The PDK used here is ASAP7 with modified .lib files: the timing, capacitance and power values were changed, while the .lef, .gds and wire RC files are unchanged. All results below are for the modified .lib, and differ from what the original PDK gives.

<file path="src/rtl/conversor_bin_bcd_display_pkg.sv">
// Shared types and constants for the binary to BCD display sequencer.
package conversor_bin_bcd_display_pkg;

    typedef enum logic [1:0] {
        IDLE      = 2'd0,
        DESPLAZA  = 2'd1,
        ACTUALIZA = 2'd2
    } estado_t;

    localparam int MAX_DISPLAY = 9999;
    localparam int N_DIGITOS   = 5;
    localparam int ANCHO_BCD   = 4 * N_DIGITOS;
    localparam int ANCHO_PASO  = 5;

    // Four-digit packed BCD of a constant, used to build the saturation pattern.
    function automatic logic [15:0] a_bcd16(input int valor);
        logic [15:0] r;
        int          v;
        r = '0;
        v = valor;
        for (int i = 0; i < 4; i++) begin
            r[4*i +: 4] = 4'(v % 10);
            v = v / 10;
        end
        return r;
    endfunction

endpackage

</file>
<file path="src/rtl/conversor_bin_bcd_display_ajuste_bcd.sv">
// One double-dabble correction step on a single BCD nibble.
module ajuste_bcd (
    input  logic [3:0] nibble_i,
    output logic [3:0] nibble_o
);

    // Inputs never exceed 9 here, so +3 stays within the nibble.
    assign nibble_o = (nibble_i >= 4'd5) ? nibble_i + 4'd3 : nibble_i;

endmodule

</file>
<file path="src/rtl/conversor_bin_bcd_display.sv">
// Multi-cycle binary to 4-digit BCD converter; all digits update together on o_Hecho.
module conversor_bin_bcd_display
    import conversor_bin_bcd_display_pkg::*;
#(
    parameter int ANCHO_BIN = 14,
    parameter bit SATURAR   = 1'b1
) (
    input  logic                 i_Clk,
    input  logic                 i_Rst,
    input  logic [ANCHO_BIN-1:0] i_Valor,
    input  logic                 i_Valido,
    output logic                 o_Listo,
    output logic                 o_Hecho,
    output logic                 o_Desborde,
    output logic [3:0]           o_Datos_1,
    output logic [3:0]           o_Datos_2,
    output logic [3:0]           o_Datos_3,
    output logic [3:0]           o_Datos_4
);

    localparam logic [ANCHO_PASO-1:0] ULTIMO_PASO = ANCHO_PASO'(ANCHO_BIN - 1);
    localparam logic [15:0]           BCD_SAT     = a_bcd16(MAX_DISPLAY);

    estado_t                 estado_q, estado_d;
    logic [ANCHO_BIN-1:0]    bin_q, bin_d;
    logic [ANCHO_BCD-1:0]    bcd_q, bcd_d;
    logic [ANCHO_BCD-1:0]    bcd_aj;
    logic [ANCHO_PASO-1:0]   paso_q, paso_d;
    logic [15:0]             datos_q, datos_d;
    logic                    desborde_q, desborde_d;
    logic                    hecho_q, hecho_d;

    for (genvar g = 0; g < N_DIGITOS; g++) begin : g_ajuste
        ajuste_bcd u_ajuste (
            .nibble_i (bcd_q[4*g +: 4]),
            .nibble_o (bcd_aj[4*g +: 4])
        );
    end

    always_comb begin
        estado_d   = estado_q;
        bin_d      = bin_q;
        bcd_d      = bcd_q;
        paso_d     = paso_q;
        datos_d    = datos_q;
        desborde_d = desborde_q;
        hecho_d    = 1'b0;
        case (estado_q)
            IDLE: begin
                if (i_Valido) begin
                    bin_d    = i_Valor;
                    bcd_d    = '0;
                    paso_d   = '0;
                    estado_d = DESPLAZA;
                end
            end
            DESPLAZA: begin
                {bcd_d, bin_d} = {bcd_aj, bin_q} << 1;
                paso_d         = paso_q + 1'b1;
                if (paso_q == ULTIMO_PASO) begin
                    estado_d = ACTUALIZA;
                end
            end
            ACTUALIZA: begin
                // Fifth digit nonzero means the value does not fit on four digits.
                desborde_d = |bcd_q[19:16];
                datos_d    = (SATURAR && (|bcd_q[19:16])) ? BCD_SAT : bcd_q[15:0];
                hecho_d    = 1'b1;
                estado_d   = IDLE;
            end
            default: begin
                estado_d = IDLE;
            end
        endcase
    end

    always_ff @(posedge i_Clk) begin
        if (i_Rst) begin
            estado_q   <= IDLE;
            bin_q      <= '0;
            bcd_q      <= '0;
            paso_q     <= '0;
            datos_q    <= '0;
            desborde_q <= 1'b0;
            hecho_q    <= 1'b0;
        end else begin
            estado_q   <= estado_d;
            bin_q      <= bin_d;
            bcd_q      <= bcd_d;
            paso_q     <= paso_d;
            datos_q    <= datos_d;
            desborde_q <= desborde_d;
            hecho_q    <= hecho_d;
        end
    end

    assign o_Listo    = (estado_q == IDLE);
    assign o_Hecho    = hecho_q;
    assign o_Desborde = desborde_q;
    assign o_Datos_1  = datos_q[3:0];
    assign o_Datos_2  = datos_q[7:4];
    assign o_Datos_3  = datos_q[11:8];
    assign o_Datos_4  = datos_q[15:12];

endmodule

</file>
<file path="config.mk">
export PLATFORM = asap7
export DESIGN_NAME = conversor_bin_bcd_display
export DESIGN_NICKNAME = d
export VERILOG_FILES = /design/src/rtl/conversor_bin_bcd_display_pkg.sv /design/src/rtl/conversor_bin_bcd_display_ajuste_bcd.sv /design/src/rtl/conversor_bin_bcd_display.sv
export SDC_FILE = /design/constraint.sdc
export NUM_CORES = 1
export LEC_CHECK = 0
export ABC_AREA = 1
export BC_NLDM_LIB_FILES = /design/modified/asap7sc7p5t_AO_RVT_FF_nldm_211120.lib /design/modified/asap7sc7p5t_INVBUF_RVT_FF_nldm_220122.lib /design/modified/asap7sc7p5t_OA_RVT_FF_nldm_211120.lib /design/modified/asap7sc7p5t_SIMPLE_RVT_FF_nldm_211120.lib /design/modified/asap7sc7p5t_SEQ_RVT_FF_nldm_220123.lib
export BUFFER_PORTS_ARGS = -buffer_cell BUFx3_ASAP7_75t_R
export CORE_UTILIZATION = 50
export CORNER = BC
export DETAILED_ROUTE_END_ITERATION = 6
export PLACE_DENSITY = 0.8
export SLEW_MARGIN = 20
export SYNTH_ARGS = -nofsm -noshare
export SYNTH_HDL_FRONTEND = slang
export SYNTH_SLANG_ARGS = --single-unit
export TNS_END_PERCENT = 100
</file>
<file path="constraint.sdc">
# times in ps, capacitances in fF
create_clock -name i_Clk -period 300 [get_ports i_Clk]
set_clock_uncertainty 10 [all_clocks]
set_input_delay 60 -clock i_Clk [delete_from_list [all_inputs] [get_ports i_Clk]]
set_output_delay 60 -clock i_Clk [all_outputs]
set_load 2 [all_outputs]
</file>
<file path="asap7_excerpts/config.mk">
# From asap7/config.mk (excerpt)
# A value set with ?= is a default, which the design's own settings replace.
export DONT_USE_CELLS          = *x1p*_ASAP7* *xp*_ASAP7*
export DONT_USE_CELLS          += SDF* ICG*
export MIN_ROUTING_LAYER       ?= M2
export MIN_CLK_ROUTING_LAYER   ?= M4
export MAX_ROUTING_LAYER       ?= M7
</file>
<file path="asap7_excerpts/tech.lef">
# From asap7/lef/asap7_tech_1x_201209.lef (excerpt)
LAYER M2
  TYPE ROUTING ;
  DIRECTION HORIZONTAL ;
  WIDTH 0.018 ;
  PITCH 0.045 0.036 ;
END M2
LAYER M3
  TYPE ROUTING ;
  DIRECTION VERTICAL ;
  PITCH 0.036 ;
  WIDTH 0.018 ;
END M3
LAYER M4
  TYPE ROUTING ;
  DIRECTION HORIZONTAL ;
  PITCH 0.048 ;
  WIDTH 0.024 ;
END M4
LAYER M5
  TYPE ROUTING ;
  DIRECTION VERTICAL ;
  PITCH 0.048 ;
  WIDTH 0.024 ;
END M5
LAYER M6
  TYPE ROUTING ;
  DIRECTION HORIZONTAL ;
  PITCH 0.064 ;
  WIDTH 0.032 ;
END M6
LAYER M7
  TYPE ROUTING ;
  DIRECTION VERTICAL ;
  PITCH 0.064 ;
  WIDTH 0.032 ;
  TYPE ROUTING ;
  DIRECTION VERTICAL ;
END M7
# From asap7/lef/asap7sc7p5t_28_R_1x_220121a.lef (excerpt)
SITE asap7sc7p5t
  CLASS CORE ;
  SIZE 0.054 BY 0.270 ;
END asap7sc7p5t
</file>
<file path="asap7_excerpts/setRC.tcl">
# From asap7/setRC.tcl (excerpt)
# Resistance in kohm and capacitance in fF, per um of wire. Final timing uses extracted values instead.
set_layer_rc -layer M2 -resistance 4.62311E-02 -capacitance 1.84542E-01
set_layer_rc -layer M3 -resistance 3.63251E-02 -capacitance 1.53955E-01
set_layer_rc -layer M4 -resistance 2.03083E-02 -capacitance 1.89434E-01
set_layer_rc -layer M5 -resistance 1.93005E-02 -capacitance 1.71593E-01
set_layer_rc -layer M6 -resistance 1.18619E-02 -capacitance 1.76146E-01
set_layer_rc -layer M7 -resistance 1.25311E-02 -capacitance 1.47030E-01
set_wire_rc -signal -resistance 3.23151E-02 -capacitance 1.73323E-01
set_wire_rc -clock -resistance 5.13971E-02 -capacitance 1.44549E-01
</file>
<file path="asap7_excerpts/modified/cells.lib">
/* Modified .lib (not the original ASAP7 values) */
/* An excerpt, not the whole library; the values are the modified ones that the flow read. It holds,
   for a selection of cell families, the type with the most instances after synthesis of run 1. It
   also covers part of the worst setup path after synthesis of run 1. Delay tables are given for
   some arcs of that path, cut to the rows and columns near its slews and loads. Where several
   tables fit an arc's edges, the slowest sets its delay; tables that set no delay on this path are
   left out. Further tables are examples, with their first few index points only. Units and nominal
   conditions, the same in each file, are given once. Other cells, attributes and tables are
   omitted. */
/* /design/modified/asap7sc7p5t_AO_RVT_FF_nldm_211120.lib (modified) */
library (asap7sc7p5t_AO_RVT_FF_nldm_211120) {
  delay_model : table_lookup;
  capacitive_load_unit (1,ff);
  leakage_power_unit : "1pW";
  time_unit : "1ps";
  voltage_unit : "1V";
  input_threshold_pct_fall : 50;
  input_threshold_pct_rise : 50;
  nom_voltage : 0.77;
  output_threshold_pct_fall : 50;
  output_threshold_pct_rise : 50;
  slew_lower_threshold_pct_fall : 10;
  slew_lower_threshold_pct_rise : 10;
  slew_upper_threshold_pct_fall : 90;
  slew_upper_threshold_pct_rise : 90;
  lu_table_template (delay_template_7x7_x1) {
    variable_1 : input_net_transition;
    variable_2 : total_output_net_capacitance;
  }
  cell (AO21x1_ASAP7_75t_R) {
    area : 0.08748;
    leakage_power () {
      value : 59.871;
    }
    pin (Y) {
      direction : output;
      function : "(A1 * A2) + (B)";
      timing () {
        related_pin : "B";
        timing_sense : positive_unate;
        timing_type : combinational;
        when : "(!A1 * A2)";
        cell_fall (delay_template_7x7_x1) {
          index_1 ("10, 20");
          index_2 ("0.72, 1.44, 2.88");
          values ( \
            "15.7787, 17.9197, 21.6253", \
            "17.8255, 19.9878, 23.7157" \
          );
        }
      }
    }
    pin (A1) {
      direction : input;
      capacitance : 0.520807;
    }
    pin (A2) {
      direction : input;
      capacitance : 0.532705;
    }
    pin (B) {
      direction : input;
      capacitance : 0.532949;
    }
  }
}
/* /design/modified/asap7sc7p5t_INVBUF_RVT_FF_nldm_220122.lib (modified) */
library (asap7sc7p5t_INVBUF_RVT_FF_nldm_211120) {
  lu_table_template (delay_template_7x7_x1) {
    variable_1 : input_net_transition;
    variable_2 : total_output_net_capacitance;
  }
  cell (BUFx2_ASAP7_75t_R) {
    area : 0.0729;
    leakage_power () {
      value : 65.2339;
    }
    pin (Y) {
      direction : output;
      function : "A";
    }
    pin (A) {
      direction : input;
      capacitance : 0.444322;
    }
  }
  cell (BUFx3_ASAP7_75t_R) {
    area : 0.08748;
    pin (Y) {
      direction : output;
      function : "A";
      timing () {
        related_pin : "A";
        timing_sense : positive_unate;
        timing_type : combinational;
        cell_fall (delay_template_7x7_x1) {
          index_1 ("5, 10, 20");
          index_2 ("5.76, 11.52, 23.04");
          values ( \
            "15.677, 20.2348, 28.8572", \
            "17.2049, 21.7645, 30.3999", \
            "20.1362, 24.708, 33.3364" \
          );
        }
      }
    }
    pin (A) {
      direction : input;
      capacitance : 0.534005;
    }
  }
  cell (INVx1_ASAP7_75t_R) {
    area : 0.04374;
    leakage_power () {
      value : 32.29;
    }
    pin (Y) {
      direction : output;
      function : "!A";
      timing () {
        related_pin : "A";
        timing_sense : negative_unate;
        timing_type : combinational;
        cell_fall (delay_template_7x7_x1) {
          index_1 ("20, 40");
          index_2 ("0.72, 1.44");
          values ( \
            "7.81347, 10.6682", \
            "9.81857, 13.6675" \
          );
        }
      }
    }
    pin (A) {
      direction : input;
      capacitance : 0.50595;
    }
  }
}
/* /design/modified/asap7sc7p5t_OA_RVT_FF_nldm_211120.lib (modified) */
library (asap7sc7p5t_OA_RVT_FF_nldm_211120) {
  lu_table_template (delay_template_7x7_x1) {
    variable_1 : input_net_transition;
    variable_2 : total_output_net_capacitance;
  }
  power_lut_template (power_template_7x7_x1) {
    variable_1 : input_transition_time;
    variable_2 : total_output_net_capacitance;
  }
  cell (OAI21x1_ASAP7_75t_R) {
    area : 0.11664;
    leakage_power () {
      value : 102.564;
    }
    pin (Y) {
      direction : output;
      function : "(!A1 * !A2) + (!B)";
      timing () {
        related_pin : "A2";
        timing_sense : negative_unate;
        timing_type : combinational;
        cell_rise (delay_template_7x7_x1) {
          index_1 ("5, 10");
          index_2 ("0.72, 1.44");
          values ( \
            "7.62249, 9.5004", \
            "8.79694, 10.7015" \
          );
        }
      }
      internal_power () {
        related_pin : "B";
        when : "(!A1 * A2)";
        rise_power (power_template_7x7_x1) {
          index_1 ("5, 10");
          index_2 ("0.72, 1.44, 2.88");
          values ( \
            "0.67698, 0.69007, 0.708276", \
            "0.661297, 0.669196, 0.685886" \
          );
        }
      }
    }
    pin (A1) {
      direction : input;
      capacitance : 0.9418;
    }
    pin (A2) {
      direction : input;
      capacitance : 0.819979;
    }
    pin (B) {
      direction : input;
      capacitance : 1.04796;
    }
  }
}
/* /design/modified/asap7sc7p5t_SIMPLE_RVT_FF_nldm_211120.lib (modified) */
library (asap7sc7p5t_SIMPLE_RVT_FF_nldm_250407) {
  lu_table_template (delay_template_7x7) {
    variable_1 : input_net_transition;
    variable_2 : total_output_net_capacitance;
  }
  power_lut_template (power_template_7x7) {
    variable_1 : input_transition_time;
    variable_2 : total_output_net_capacitance;
  }
  cell (AND2x2_ASAP7_75t_R) {
    area : 0.08748;
    cell_leakage_power : 88.6478;
    leakage_power () {
      value : 88.6478;
    }
    pin (Y) {
      direction : output;
      function : "(A * B)";
      timing () {
        related_pin : "A";
        timing_sense : positive_unate;
        timing_type : combinational;
        cell_rise (delay_template_7x7) {
          index_1 ("5, 10");
          index_2 ("1.44, 2.88");
          values ( \
            "17.4452, 20.4323", \
            "18.6096, 21.5939" \
          );
        }
      }
    }
    pin (A) {
      direction : input;
      capacitance : 0.435456;
    }
    pin (B) {
      direction : input;
      capacitance : 0.444298;
    }
  }
  cell (NAND2x1_ASAP7_75t_R) {
    area : 0.08748;
    cell_leakage_power : 83.9762;
    leakage_power () {
      value : 83.9762;
    }
    pin (Y) {
      direction : output;
      function : "(!A) + (!B)";
      timing () {
        related_pin : "A";
        timing_sense : negative_unate;
        timing_type : combinational;
        cell_rise (delay_template_7x7) {
          index_1 ("5, 10, 20");
          index_2 ("0.72, 1.44");
          values ( \
            "10.4692, 13.1722", \
            "12.6819, 15.4011", \
            "16.5973, 19.8327" \
          );
        }
      }
    }
    pin (A) {
      direction : input;
      capacitance : 1.14372;
    }
    pin (B) {
      direction : input;
      capacitance : 1.14538;
    }
  }
  cell (NOR2x1_ASAP7_75t_R) {
    area : 0.08748;
    cell_leakage_power : 37.157;
    leakage_power () {
      value : 37.157;
    }
    pin (Y) {
      direction : output;
      function : "(!A * !B)";
      internal_power () {
        related_pin : "B";
        rise_power (power_template_7x7) {
          index_1 ("5, 10, 20");
          index_2 ("0.72, 1.44, 2.88");
          values ( \
            "0.763438, 0.781081, 0.795271", \
            "0.743822, 0.758453, 0.777735", \
            "0.740356, 0.747779, 0.760076" \
          );
        }
      }
    }
    pin (A) {
      direction : input;
      capacitance : 1.00228;
    }
    pin (B) {
      direction : input;
      capacitance : 1.01585;
    }
  }
  cell (NOR3x1_ASAP7_75t_R) {
    area : 0.16038;
    pin (Y) {
      direction : output;
      function : "(!A * !B * !C)";
      timing () {
        related_pin : "C";
        timing_sense : negative_unate;
        timing_type : combinational;
        cell_rise (delay_template_7x7) {
          index_1 ("5, 10, 20");
          index_2 ("1.44, 2.88, 5.76");
          values ( \
            "9.25454, 12.5499, 19.0814", \
            "10.2624, 13.5722, 20.1105", \
            "11.7542, 15.2427, 21.8072" \
          );
        }
      }
    }
    pin (A) {
      direction : input;
      capacitance : 1.32041;
    }
    pin (B) {
      direction : input;
      capacitance : 1.28477;
    }
    pin (C) {
      direction : input;
      capacitance : 1.24862;
    }
  }
  cell (OR2x2_ASAP7_75t_R) {
    area : 0.08748;
    cell_leakage_power : 112.139;
    leakage_power () {
      value : 112.139;
    }
    pin (Y) {
      direction : output;
      function : "(A) + (B)";
      timing () {
        related_pin : "A";
        timing_sense : positive_unate;
        timing_type : combinational;
        cell_rise (delay_template_7x7) {
          index_1 ("5, 10, 20");
          index_2 ("1.44, 2.88");
          values ( \
            "11.9983, 13.9768", \
            "13.3093, 15.2826", \
            "15.7802, 17.7534" \
          );
        }
      }
    }
    pin (A) {
      direction : input;
      capacitance : 0.614307;
    }
    pin (B) {
      direction : input;
      capacitance : 0.612085;
    }
  }
  cell (XOR2x2_ASAP7_75t_R) {
    area : 0.16038;
    cell_leakage_power : 97.7864;
    leakage_power () {
      value : 97.7864;
    }
    pin (Y) {
      direction : output;
      function : "(A * !B) + (!A * B)";
      timing () {
        related_pin : "A";
        timing_sense : non_unate;
        timing_type : combinational;
        cell_rise (delay_template_7x7) {
          index_1 ("5, 10");
          index_2 ("1.44, 2.88");
          values ( \
            "17.3685, 19.3123", \
            "18.4717, 20.4187" \
          );
        }
      }
    }
    pin (A) {
      direction : input;
      capacitance : 1.00578;
    }
    pin (B) {
      direction : input;
      capacitance : 1.09256;
    }
  }
}
/* /design/modified/asap7sc7p5t_SEQ_RVT_FF_nldm_220123.lib (modified) */
library (asap7sc7p5t_SEQ_RVT_FF_nldm_220123) {
  lu_table_template (delay_template_7x7) {
    variable_1 : input_net_transition;
    variable_2 : total_output_net_capacitance;
  }
  power_lut_template (passive_power_template_7x1) {
    variable_1 : input_transition_time;
  }
  cell (DFFHQNx1_ASAP7_75t_R) {
    area : 0.2916;
    leakage_power () {
      value : 128.093;
    }
    pin (QN) {
      direction : output;
      function : "IQN";
      timing () {
        related_pin : "CLK";
        timing_sense : non_unate;
        timing_type : rising_edge;
        cell_rise (delay_template_7x7) {
          index_1 ("5, 10, 20");
          index_2 ("0.72, 1.44, 2.88");
          values ( \
            "36.7928, 40.424, 46.3609", \
            "38.5073, 42.095, 48.0387", \
            "41.302, 44.9353, 50.8711" \
          );
        }
      }
    }
    pin (CLK) {
      direction : input;
      capacitance : 0.407168;
      internal_power () {
        when : "(!D * !QN)";
        fall_power (passive_power_template_7x1) {
          index_1 ("5, 10, 20");
          values ( \
            "0.817531, 0.810932, 0.805058" \
          );
        }
      }
    }
    pin (D) {
      direction : input;
      capacitance : 0.484653;
    }
    ff (IQN,IQNN) {
      clocked_on : "CLK";
      next_state : "!D";
    }
  }
}
</file>
Results with the modified .lib:
After elaboration in Yosys (flattened, before gate mapping)
Index checks and enable logic that the tools add are counted.
Widths: inputs -> output; s select.
- equal/unequal tests: 5
- add/sub/neg operators: 6
- multiplexer cells: 16
- shifts and indexed selects: 0
- divide/modulo/power cells: 0
- bitwise logic cells: 0
- reduce and logical (&&, ||, !) cells: 5
- multipliers: 0
- $lt $le $gt $ge: 5
- operators by type and width (operator ; count):
    $pmux 20 s2 ; 1
    $pmux 14 s2 ; 1
    $ge 4x3->1 const B ; 5
    $mux 20 ; 1
    $add 4x2->4 const B ; 4
    $mux 16 ; 1
    $mux 4 ; 4
    $mux 14 ; 1
    $pmux 5 s2 ; 1
    $add 5x1->5 const B ; 1
    $eq 5x4->1 const B ; 1
    $mux 5 ; 1
    $mux 2 ; 2
    $ne 2x2->1 const B ; 2
    $pmux 2 s2 ; 1
    $reduce_and 2->1 ; 2
    $reduce_or 4->1 ; 1
    $add 3x2->3 const B ; 1
    $mux 3 ; 1
    $eq 2x1->1 const B ; 1
    $eq 2x2->1 const B ; 1
    $logic_not 2->1 ; 1
    $reduce_bool 2->1 ; 1
    $mux 1 ; 1
- ROM bits: 0
- latch bits: 0
- output and inout bits: 19
- register bits: 59
- memories: 0
- logic and storage cells: 44
- input port bits: 17
- bits in writable memories: 0

Depth between registers and ports, before layout
Gate-level depths: netlist of run 1.
- depth in word-level cells: 3
- mapped depth: 8
- mapped depth without buffers: 7

Modules after synthesis
From an unflattened synthesis of run 1, not the netlist that was laid out.
- cell total of the unflattened synthesis: 436
- area, all modules: 51.774 µm²
- by module, submodules not included (module ; sequential area each (µm²) ; instances ; cells an instance ; area each (µm²)):
    conversor_bin_bcd_display ; 17.204 ; 1 ; 356 ; 43.536
    ajuste_bcd ; 0.000 ; 5 ; 16 ; 1.648

Worst setup path after synthesis of run 1
Ideal clock, no wire load.
- kind: input -> register
- from: input port i_Rst
- to: register bcd_q[18]
- setup time: 16.8 ps
- arrival time: 149.6 ps
- slack: 123.7 ps
- data required time: 273.2 ps
- path buffers: 2
- stages: 6
- cell sequence: BUFx3 > NOR3x1 > INVx1 > BUFx3 > AO21x1 > OAI21x1
- RTL lines (what ; line ; RTL):
    start, declared ; conversor_bin_bcd_display.sv:9 ; input logic i_Rst,
    end signal, assigned ; conversor_bin_bcd_display.sv:81 ; bcd_q <= '0;
    end signal, assigned ; conversor_bin_bcd_display.sv:89 ; bcd_q <= bcd_d;
    end, declared ; conversor_bin_bcd_display.sv:26 ; logic [ANCHO_BCD-1:0] bcd_q, bcd_d;

Worst setup path in the final report of run 1
- from: register estado_q[0]
- to: output port o_Listo
- word-level cells in the longest chain between the ends: 1
- ends and longest elaborated chain (what ; line ; RTL):
    start, declared ; conversor_bin_bcd_display.sv:24 ; estado_t estado_q, estado_d;
    start signal, assigned ; conversor_bin_bcd_display.sv:87 ; estado_q <= estado_d;
    $logic_not 2->1 ; conversor_bin_bcd_display.sv:97 ; assign o_Listo = (estado_q == IDLE);
    end, declared ; conversor_bin_bcd_display.sv:12 ; output logic o_Listo,
No other way between the ends.

The excerpt's cells in the synthesized netlist of run 1
- cells by type (cell type ; count ; area (µm²)):
    NOR2x1 ; 84 ; 7.348
    DFFHQNx1 ; 59 ; 17.204
    INVx1 ; 58 ; 2.537
    OAI21x1 ; 33 ; 3.849
    AO21x1 ; 25 ; 2.187
    BUFx2 ; 14 ; 1.021
    XOR2x2 ; 7 ; 1.123
    NAND2x1 ; 7 ; 0.612
    BUFx3 ; 6 ; 0.525
    AND2x2 ; 5 ; 0.437
    NOR3x1 ; 4 ; 0.642
    OR2x2 ; 1 ; 0.087
    other types (14) ; 70 ; 8.821
    total ; 373 ; 46.394

Slew, load and delay along the worst setup path after synthesis of run 1
Ideal clock, no wire load.
- kind: input -> register
- arrival at the input port: 60.0 ps
- arcs (cell type ; pins ; edge in and out ; input slew (ps) ; load capacitance (fF) ; arc delay (ps) ; output arrival (ps)):
    BUFx3 ; A->Y ; fall->fall ; 0.0 ; 7.25 ; 15.3 ; 75.3
    NOR3x1 ; C->Y ; fall->rise ; 14.4 ; 4.38 ; 17.7 ; 93.0
    INVx1 ; A->Y ; rise->fall ; 29.7 ; 1.15 ; 10.8 ; 103.8
    BUFx3 ; A->Y ; fall->fall ; 13.1 ; 8.87 ; 20.6 ; 124.4
    AO21x1 ; B->Y ; fall->fall ; 16.9 ; 0.82 ; 17.5 ; 141.9
    OAI21x1 ; A2->Y ; fall->rise ; 8.0 ; 0.48 ; 7.7 ; 149.6
- arrival time: 149.6 ps
- data required time: 273.2 ps
- slack: 123.7 ps

Results with the modified .lib:
==> results by group, run 1 <==
Run status
  – Status: completed

Routing
  – Via count: 2904
  – DR WL M3: 359 um
  – Routed length on M4: 42 um
  – M2 WL: 281 um
  – # DRC: 0
  – Initial detailed-routing violation count: 58
  – Final ANT Viol Nets: 0
  – WL final: 711 um
  – Wire length per cell: 1.50 um
  – Via-per-instance ratio: 6.14
  – Pre-antenna DRT Iters: 3

Synthesis
  – Register area share after synthesis: 37.1%
  – Syn nets: 390
  – Largest area contributor in the netlist: DFFHQNx1
  – Distinct cells, synth: 26
  – Cell Area, Synth: 46.4 um^2
  – Yosys top cell area share: 37.1%
  – Cells after Synth: 373
  – Flops & latches, synth: 59
  – Synthesized area per cell: 0.124 um^2
  – Synth area leaders: DFFHQNx1, NOR2x1, OAI21x1
  – Synth Warn #: 1

Worst setup path
  – Max stage delay on crit path: 54 ps
  – Crit path kind: flop to output port
  – Critical path buffers and inverters: 2
  – Crit. path cell count: 3
  – Worst setup endpoint: o_Listo
  – Startpoint types: flop
  – Peak fanout along the critical path: 4
  – Nature of the critical path endpoint: output port
  – Worst Reg-to-Reg Cells: 6
  – Crit path required time: 230 ps
  – Sequence of cells on the critical path: INVx1 -> NOR2x1 -> BUFx3
  – RR Endpoint: o_Desborde$_SDFFE_PP0P_
  – Slowest-stage cell, CP: DFFHQNx1
  – Worst Setup SP: estado_q[0]$_SDFFE_PP0P_
  – Worst reg2reg setup slack: 94 ps
  – CP top delay family: flip-flops
  – Reg2Reg Launch Point: estado_q[0]$_SDFFE_PP0P_
  – Critical path arrival: 142 ps

Clocking
  – Post-cts sizing count: 0
  – Htree depth: 3
  – Worst skew pair latency: 39 ps
  – Clock-pin slew on the worst setup and hold paths: 19 ps
  – Clock sinks: 59
  – CTS tree: built
  – Max Root-Sink Buffers: 2
  – Post-CTS Setup Bufs: 0
  – Hold_buf cts: 0
  – Cts bufs inserted: 9
  – CTS root buffer: BUFx2

Power and ir drop
  – Worst VDD drop: 3.58 mV
  – Leakage: 26.2 nW
  – PwrDens: 13000 nW/um^2

Hold path
  – Worst hold path class: input port to flop
  – Hold_sp: i_Valor[9]

Final layout
  – Multi-input gate area: 24.1 um^2
  – Sequential cell area: 17.2 um^2
  – Antenna diodes: 0
  – Non-Filler Instances: 473
  – Fill count: 482
  – Proportion of layout cells with a drive suffix above 1: 23.3%
  – Layout Area Growth over Synthesis: 10.9%
  – # nets final: 415

STA
  – Final Cycle Share: 70.8%
  – Slew HR: 70.3%
  – FMAX: 4.71 GHz
  – Final setup viols: 0
  – Final min period: 212 ps
  – Max-slew violation count: 0
  – RSZ-0062 raised after global routing: no
  – Final total negative setup slack: 0 ps
  – Least-Margin Pin Slew: 95.1 ps
  – Final hold violations: 0

Placement
  – IO buf count: 35
  – Final weighted congestion in routability-driven placement: 0.548
  – Detailed Place HPWL: 524 um
  – Placed cells: 457

Floorplan
  – Rows: 35
  – Die height: 11.6 um
  – Initial Utilization: 51.4%
  – Die area: 135 um^2
  – Core footprint: 90.3 um^2
  – Die X: 11.6 um
  – Ports: 36

Global routing
  – GRT overflow: 0
  – GRT Total Usage: 6.89%
  – Largest net degree at the start of global routing: 29
  – Global-route wire length before repair: 1230 um
  – Vias in the first global route: 2810

Flow run
  – Maxcap violations: 0
cell families (layout without fill, tap and decap cells):
kind of cell              count (synthesis)  in the layout  share of synthesized area, %
AOI/OAI and AO/OA                       112            112                          28.2
and+or+nand+nor                         104            104                          20.4
buffers and inverters                    88            118                          10.9
xor gates and xnor gates                 10             10                          3.46
DFF                                      59             59                          37.1
worst min path at each step:
stage | end | slack (ps) | depth (start not counted)
2_1_floorplan | bcd_q[0]$_SDFFE_PP0P_ | 25 | 1
3_3_place_gp | bcd_q[0]$_SDFFE_PP0P_ | 27 | 1
3_5_place_dp | bcd_q[0]$_SDFFE_PP0P_ | 27 | 1
4_1_cts | bin_q[11]$_SDFFE_PP0P_ | 19 | 3
5_1_grt | bin_q[9]$_SDFFE_PP0P_ | 18 | 3
6_report | bin_q[9]$_SDFFE_PP0P_ | 21 | 3
Yosys cell counts:
cell type,n
NOR2x2,1
AND2x2,5
NOR3x1,4
BUFx3,6
INVx3,2
AOI21x1,16
DFFHQNx1,59
AOI22x1,1
INVx4,1
OAI21x1,33
OR2x2,1
BUFx2,14
BUFx4f,1
AND3x1,2
INVx1,58
OA211x2,1
BUFx6f,3
OAI22x1,7
XNOR2x2,3
NOR2x1,84
INVx2,3
XOR2x2,7
NAND2x1,7
AO21x1,25
AOI211x1,13
OA21x2,16
layout make-up:
cell class | count | area share (%)
Inverter | 64 | 5.73
Timing Repair Buffer | 38 | 6.46
Clock inverter | 2 | 0.283
Clock buffer | 14 | 3.17
Multi-Input combinational cell | 226 | 46.9
Sequential cell | 59 | 33.4
Tap cell | 70 | 3.97
stage by stage:
step                      total power (W)  hold WS [ps]  cell area (um^2)  util, %  setup slack, ps
after global routing             0.000684          17.8              51.4     56.9             80.0
after floorplan                  0.000413          24.8              46.4        -              124
after CTS                        0.000673          19.2              51.4     56.9             87.0
final                            0.000670          21.1              51.4     56.9             87.7
after global placement           0.000419          27.1              49.7     55.0             91.7
after detailed placement         0.000420          27.0              49.7     55.0             91.1
placed cells by master (no fill, tap or decap), drive strengths merged:
cell	n
AOI211	13
AO21	25
DFFHQN	59
OA21	16
AND3	2
AOI21	16
XOR2	7
AND2	5
OR2	1
INV	66
OAI21	33
NOR2	85
NOR3	4
XNOR2	3
OAI22	7
AOI22	1
NAND2	7
BUF	52
OA211	1
routing by layer:
layer | vias up | GRT usage [%] | part of all wire [%]
M1 | 1224 | - | -
M2 | 1545 | 14.9 | 40
M3 | 108 | 13.9 | 50
M4 | 27 | 2.57 | 5.9
M5 | 0 | 2.23 | 3.8
M6 | 0 | 0 | 0
M7 | - | 0 | 0
flip-flops by register name (all words and copies together) (netlist names):
| name | flops |
|---|---|
| datos_q | 16 |
| paso_q | 5 |
| estado_q | 2 |
| o_Hecho | 1 |
| o_Desborde | 1 |
| bcd_q | 20 |
| bin_q | 14 |
report_power, final:
group | internal, W | switching [W] | leakage [nW]
Clock | 0.000168 | 0.0000942 | 1.07
Sequential | 0.000340 | 0.00000566 | 8.21
Combinational | 0.0000317 | 0.0000297 | 16.9
worst reg2reg max path, stage by stage, from the launching register on:
cell,delay [ps]
DFFHQNx1,55
INVx1,21
NOR2x1,37
OAI21x1,16
BUFx3,23
INVx4,18
OA21x2,19
(Power assumes the default switching activity.)
==> run 2: changes to the inputs <==
- ABC_AREA: 1 -> 0
- clock period: 300 -> 200 ps (I/O delays scaled with it)
Results with the modified .lib:
==> run 2 against run 1 <==
Net effect: synthesized cell count fell by 9.1%; combinational power rose by 67%; via count rose by 2.2%; wire length is 4.4% higher; final cell count decreased by 8.7%; critical endpoint unchanged.
==> results by group, run 2 <==
Worst setup path
  – Peak fanout along the critical path: 17 (was 4)
  – Reg2Reg Launch Point: estado_q[0]$_SDFFE_PP0P_ (unchanged)
  – Worst setup endpoint: o_Listo (unchanged)
  – Startpoint types: flop (unchanged)
  – RR Endpoint: bin_q[11]$_SDFFE_PP0P_ (was o_Desborde$_SDFFE_PP0P_)
  – Crit path kind: flop to output port (unchanged)
  – Worst Setup SP: estado_q[0]$_SDFFE_PP0P_ (unchanged)
  – Worst Reg-to-Reg Cells: 6 (unchanged)
  – Critical path arrival: 143 ps (was 142 ps)
  – Crit path required time: 150 ps (was 230 ps)
  – Worst reg2reg setup slack: 9 ps (was 94 ps)
  – Nature of the critical path endpoint: output port (unchanged)

Global routing
  – Global-route wire length before repair: 1220 um (was 1230 um)
  – GRT Total Usage: 7.33% (was 6.89%)
  – Largest net degree at the start of global routing: 35 (was 29)
  – Vias in the first global route: 2851 (was 2810)
  – GRT overflow: 0 (unchanged)

Floorplan
  – Rows: 34 (was 35)
  – Die height: 11.4 um (was 11.6 um)
  – Ports: 36 (unchanged)
  – Die X: 11.4 um (was 11.6 um)
  – Core footprint: 85.8 um^2 (was 90.3 um^2)
  – Die area: 130 um^2 (was 135 um^2)
  – Initial Utilization: 51.4% (about the same)

Placement
  – Placed cells: 411 (was 457)
  – IO buf count: 35 (unchanged)
  – Final weighted congestion in routability-driven placement: 0.540 (was 0.548)
  – Detailed Place HPWL: 499 um (was 524 um)

Final layout
  – Biggest regs: bcd_q x20, datos_q x16, bin_q x14 (unchanged)
  – Non-Filler Instances: 432 (was 473)
  – Fill count: 429 (was 482)
  – Reg with most FFs: bcd_q (unchanged)
  – Multi-input gate area: 21.1 um^2 (was 24.1 um^2)
  – Max reg flops: 20 (unchanged)
  – Antenna diodes: 0 (unchanged)
  – Layout Area Growth over Synthesis: 11.9% (was 10.9%)
  – Proportion of layout cells with a drive suffix above 1: 31.0% (was 23.3%)
  – # nets final: 376 (was 415)
  – Sequential cell area: 17.2 um^2 (unchanged)
  – Most frequent cells in the layout: DFFHQNx1, BUFx3, INVx1 (was NOR2x1, DFFHQNx1, INVx1)
  – Most common cell after layout, fill and taps aside: DFFHQNx1 (was NOR2x1)

Clocking
  – Cts bufs inserted: 9 (unchanged)
  – Htree depth: 3 (unchanged)
  – CTS tree: built (unchanged)
  – CTS root buffer: BUFx2 (unchanged)
  – Clock sinks: 59 (unchanged)
  – Clock-pin slew on the worst setup and hold paths: 21 ps (was 19 ps)
  – Worst skew pair latency: 40 ps (was 39 ps)
  – Max Root-Sink Buffers: 2 (unchanged)

STA
  – Slew HR: 75.1% (was 70.3%)
  – Worst hold margin: 5.89 ps (was 21.1 ps)
  – RSZ-0062 raised after global routing: no (unchanged)
  – Final setup viols: 0 (unchanged)
  – Final Cycle Share: 96.4%
  – Max-slew violation count: 0 (unchanged)
  – FMAX: 5.19 GHz
  – Least-Margin Pin Slew: 79.8 ps (was 95.1 ps)
  – Final min period: 193 ps
  – Final hold violations: 0 (unchanged)
  – Final total negative setup slack: 0 ps (unchanged)

Hold path
  – Worst hold path class: input port to flop (unchanged)

Power and ir drop
  – Comb power frac: 9.5% (was 9.2%)
  – Sequential power share: 47.6% (was 51.6%)
  – Clock power frac: 42.9% (was 39.2%)
  – Sw Share: 18.3% (was 19.3%)
  – PwrDens: 22100 nW/um^2 (was 13000 nW/um^2)
  – P_int: 0.000892 W (was 0.000540 W)
  – Worst VDD drop: 11.3 mV (was 3.58 mV)
  – Sw power: 0.000200 W (was 0.000130 W)
  – Leakage: 26.2 nW (about the same)

Synthesis
  – Synth area leaders: DFFHQNx1, OAI22x1, BUFx2 (was DFFHQNx1, NOR2x1, OAI21x1)
  – Yosys top cell area share: 39.0% (was 37.1%)
  – Synthesized area per cell: 0.130 um^2 (was 0.124 um^2)
  – Count leader, synth: DFFHQNx1 (was NOR2x1)
  – Distinct cells, synth: 32 (was 26)
  – Largest area contributor in the netlist: DFFHQNx1 (unchanged)
  – Flops & latches, synth: 59 (unchanged)
  – Cells after Synth: 339 (was 373)
  – Cell Area, Synth: 44.1 um^2 (was 46.4 um^2)
  – Asr flop ratio synth: 0% (unchanged)
  – Commonest cells post-synth: DFFHQNx1, INVx1, BUFx2, AO21x1, OAI21x1 (was NOR2x1, DFFHQNx1, INVx1, OAI21x1, AO21x1)
  – Register area share after synthesis: 39.0% (was 37.1%)
  – Ys flop type: DFFHQNx1 (unchanged)
  – Synth Warn #: 1 (unchanged)
  – Syn nets: 356 (was 390)

Run status
  – Status: completed (unchanged)

Routing
  – Initial detailed-routing violation count: 111 (was 58)
  – Via count: 2967 (was 2904)
  – # DRC: 0 (unchanged)
  – Final ANT Viol Nets: 0 (unchanged)
  – Via-per-instance ratio: 6.87 (was 6.14)
  – WL final: 742 um (was 711 um)
  – Wire length per cell: 1.72 um (was 1.50 um)
  – Pre-antenna DRT Iters: 4 (was 3)

Flow run
  – Maxcap violations: 0 (unchanged)
run 2: cell type report:
type	count	area share, %
Sequential cell	59	34.9
Clock inverter	3	0.502
Timing Repair Buffer	55	9.99
Tap cell	68	4.02
Multi-Input combinational cell	190	42.8
Clock buffer	13	3.81
Inverter	44	4.05
run 2: through the flow:
stage / instance area [um^2] / total power, W / utilization (%) / setup slack, ps
after floorplan: 44.1 / 0.000623 / - / 28.7
after global placement: 46.7 / 0.000636 / 54.4 / 19.0
after detailed placement: 46.7 / 0.000637 / 54.4 / 15.6
after CTS: 49.0 / 0.00109 / 57.1 / 1.90
after global routing: 49.3 / 0.00111 / 57.5 / 0.340
final: 49.3 / 0.00109 / 57.5 / 7.20
run 2: per-layer routing:
metal	global-route usage [%]	up-vias	wire [um]
M1	-	1206	-
M2	16.3	1567	285
M3	13.9	159	353
M4	2.40	35	71
M5	3.44	0	32
M6	0	0	0
M7	0	-	0
run 2: worst min path at each step:
stage                                       from                     end  slack [ps]  depth (start not counted)
after floorplan           bin_q[10]$_SDFFE_PP0P_  bin_q[10]$_SDFFE_PP0P_          24                          1
after global placement     bin_q[2]$_SDFFE_PP0P_   bin_q[2]$_SDFFE_PP0P_          25                          1
after detailed placement  bin_q[10]$_SDFFE_PP0P_  bin_q[10]$_SDFFE_PP0P_          25                          1
after CTS                             i_Valor[6]   bin_q[6]$_SDFFE_PP0P_           5                          4
after global routing                  i_Valor[6]   bin_q[6]$_SDFFE_PP0P_           3                          4
final                                 i_Valor[6]   bin_q[6]$_SDFFE_PP0P_           6                          4
run 2: critical path, cell delays in order (launching register included):
cell and delay [ps]:
DFFHQNx1 48, BUFx10 22, AND2x2 20, BUFx3 13
run 2: repair_timing:
action,4_1_cts,5_1_grt
endpoints found under the hold margin,1,0
pin swaps,0,0
gates cloned,0,1
hold buffers,1,0
setup buffers,1,2
gates resized for setup,3,1
endpoints found under the setup margin,1,1
run 2: logic make-up (layout without fill, tap and decap cells):
group | count (synthesis) | in the layout | share of synthesized area, %
AOI/OAI and AO/OA | 125 | 125 | 33.2
xor gates and xnor gates | 4 | 4 | 1.46
buffers and inverters | 90 | 115 | 13.1
DFF | 59 | 59 | 39.0
and+or+nand+nor | 61 | 61 | 13.2
run 2: power by group through the flow:
stage               logic (W)  clock network (W)  registers [W]
floorplan           0.0000860                  0       0.000537
global placement    0.0000968                  0       0.000539
detailed placement  0.0000976                  0       0.000539
CTS                  0.000100           0.000470       0.000520
global route         0.000107           0.000485       0.000520
finish               0.000103           0.000469       0.000520
==> run 3: changes to the inputs <==
==> constraint.sdc (replaced) <==
# times in ps, capacitances in fF
create_clock -name i_Clk -period 200 [get_ports i_Clk]
set_clock_uncertainty 10 [all_clocks]
set_input_delay 50 -clock i_Clk [delete_from_list [all_inputs] [get_ports i_Clk]]
set_output_delay 50 -clock i_Clk [all_outputs]
set_load 2 [all_outputs]
Results with the modified .lib:
==> run 3 against run 2 <==
Net effect: total power fell by 4.4%; cell area grew 0.89%; critical path depth is the same; fmax down 0.63%; worst setup slack worse by 1.2 ps; die area did not move; first-iteration DRC count shrank 8.1%; combinational power increased by 8%; global-route usage rose by 0.32 points; via count rose by 1.0%; sequential power hardly changed; register-to-register slack barely moved.
==> results by group, run 3 (same netlist as run 2, synthesis figures left out) <==
Global routing
  – GRT overflow: 0 (unchanged)
  – Vias in the first global route: 2818 (was 2851)
  – GRT Total Usage: 7.65% (was 7.33%)
  – Global-route wire length before repair: 1250 um (was 1220 um)
  – Largest net degree at the start of global routing: 24 (was 35)

Worst setup path
  – Peak fanout along the critical path: 5 (was 17)
  – Nature of the critical path endpoint: output port (unchanged)
  – Crit path kind: flop to output port (unchanged)
  – Worst Setup SP: estado_q[1]$_SDFFE_PP0P_ (was estado_q[0]$_SDFFE_PP0P_)
  – Reg2Reg Launch Point: bcd_q[18]$_SDFFE_PP0P_ (was estado_q[0]$_SDFFE_PP0P_)
  – Crit path required time: 140 ps (was 150 ps)
  – Critical path arrival: 134 ps (was 143 ps)
  – Worst Reg-to-Reg Cells: 4 (was 6)
  – Startpoint types: flop (unchanged)

STA
  – FMAX: 5.15 GHz (was 5.19 GHz)
  – Max-slew violation count: 0 (unchanged)
  – Final setup viols: 0 (unchanged)
  – Final Cycle Share: 97.0% (was 96.4%)
  – Final total negative setup slack: 0 ps (unchanged)
  – Final min period: 194 ps (was 193 ps)
  – RSZ-0062 raised after global routing: no (unchanged)
  – Slew HR: 74.4% (was 75.1%)
  – Final hold violations: 0 (unchanged)
  – Setup WS post-layout: 5.98 ps (was 7.20 ps)
  – Least-Margin Pin Slew: 81.9 ps (was 79.8 ps)

Clocking
  – Clock sinks: 59 (unchanged)
  – Htree depth: 3 (unchanged)
  – Worst skew pair latency: 39 ps (was 40 ps)
  – CTS tree: built (unchanged)
  – Max Root-Sink Buffers: 2 (unchanged)
  – Cts bufs inserted: 9 (unchanged)
  – CTS root buffer: BUFx2 (unchanged)
  – Clock-pin slew on the worst setup and hold paths: 19 ps (was 21 ps)

Final layout
  – Final core utilization: 58.0% (was 57.5%)
  – Most common cell after layout, fill and taps aside: DFFHQNx1 (unchanged)
  – # nets final: 382 (was 376)
  – Most frequent cells in the layout: DFFHQNx1, BUFx3, INVx1 (unchanged)
  – Reg with most FFs: bcd_q (unchanged)
  – Non-Filler Instances: 438 (was 432)
  – Max reg flops: 20 (unchanged)
  – Layout Area Growth over Synthesis: 12.9% (was 11.9%)
  – Biggest regs: bcd_q x20, datos_q x16, bin_q x14 (unchanged)
  – Antenna diodes: 0 (unchanged)
  – Final instance area: 49.8 um^2 (was 49.3 um^2)
  – Proportion of layout cells with a drive suffix above 1: 32.2% (was 31.0%)

Floorplan
  – Core footprint: 85.8 um^2 (unchanged)
  – Die height: 11.4 um (unchanged)
  – Die X: 11.4 um (unchanged)
  – Ports: 36 (unchanged)
  – Initial Utilization: 51.4% (unchanged)
  – Die area: 130 um^2 (unchanged)
  – Rows: 34 (unchanged)

Power and ir drop
  – Worst VDD drop: 6.79 mV (was 11.3 mV)
  – Leakage: 26.5 nW (was 26.2 nW)
  – PwrDens: 21000 nW/um^2 (was 22100 nW/um^2)

Flow run
  – Maxcap violations: 0 (unchanged)

Routing
  – Via-per-instance ratio: 6.84 (was 6.87)
  – Final ANT Viol Nets: 0 (unchanged)
  – Via count: 2998 (was 2967)
  – # DRC: 0 (unchanged)
  – WL final: 765 um (was 742 um)
  – M2 WL: 286 um (was 285 um)
  – Wire length per cell: 1.75 um (was 1.72 um)
  – Initial detailed-routing violation count: 102 (was 111)
  – Routed length on M4: 75 um (was 71 um)
  – DR WL M3: 372 um (was 353 um)
  – Pre-antenna DRT Iters: 4 (unchanged)

Hold path
  – Hold_sp: i_Valor[1] (was i_Valor[6])
  – Worst hold path class: input port to flop (unchanged)
  – Hold depth: 3 (was 4)

Placement
  – Placed cells: 411 (unchanged)
  – IO buf count: 35 (unchanged)
  – Final weighted congestion in routability-driven placement: 0.538 (was 0.540)
  – Dpl ws: 14.5 ps (was 15.6 ps)
  – Area post-placement: 46.8 um^2 (was 46.7 um^2)
  – Detailed Place HPWL: 523 um (was 499 um)

Run status
  – Status: completed (unchanged)
-- run 3: changes by cell type in the layout (fill, tap and decap cells not counted) --
cell,previous run,this run
BUFx2,10,11
BUFx4f,1,0
INVx5,2,1
BUFx24,2,1
BUFx6f,0,3
BUFx12,1,2
BUFx3,52,56
-- run 3: worst paths after layout --
kind	endpoint	slack, ps
min reg2reg	bin_q[2]$_SDFFE_PP0P_	25
max reg2reg	datos_q[6]$_SDFFE_PP0P_	10
min	bin_q[1]$_SDFFE_PP0P_	10
max	o_Listo	6
-- run 3: final cells by class --
class / count / area, um^2
fillers: 433 / 36.0
multi-input cells: 190 / 21.1
flip-flops and latches: 59 / 17.2
repair buffers: 61 / 5.64
inverters: 44 / 2.00
well taps: 68 / 1.98
clock buffers: 14 / 1.71
clock inverters: 2 / 0.146
-- run 3: routing by layer --
metal	share of wire, %	GRT usage [%]
M7	0	0
M6	0	0
M5	4.1	3.11
M4	9.8	2.20
M3	49	15.1
M2	37	17.0
-- run 3: where the power goes --
part	switching (W)	internal (W)	leakage [nW]	total (W)
Combinational	0.0000437	0.0000670	17.2	0.000111
Clock	0.000140	0.000273	1.14	0.000413
Sequential	0.00000859	0.000512	8.23	0.000520
Total	0.000192	0.000852	26.5	0.00104
-- run 3: metrics by stage --
step | total power [W] | hold slack (ps)
global route | 0.00106 | 7.71
floorplan | 0.000623 | 24.3
global placement | 0.000638 | 25.3
detailed placement | 0.000639 | 25.2
CTS | 0.00104 | 9.26
finish | 0.00104 | 9.79
-- run 3: worst max-delay path, stage by stage, from the launching register on --
cell	delay [ps]
DFFHQNx1	46
BUFx6f	16
AND2x2	18
BUFx3	13
-- run 3: what timing repair did --
item | 4_1_cts | 5_1_grt
cloned | 1 | 0
endpoints found under the setup margin | 1 | 18
hold buffers | 0 | 0
pin swaps | 0 | 1
setup buffers | 3 | 7
resized for setup | 1 | 1
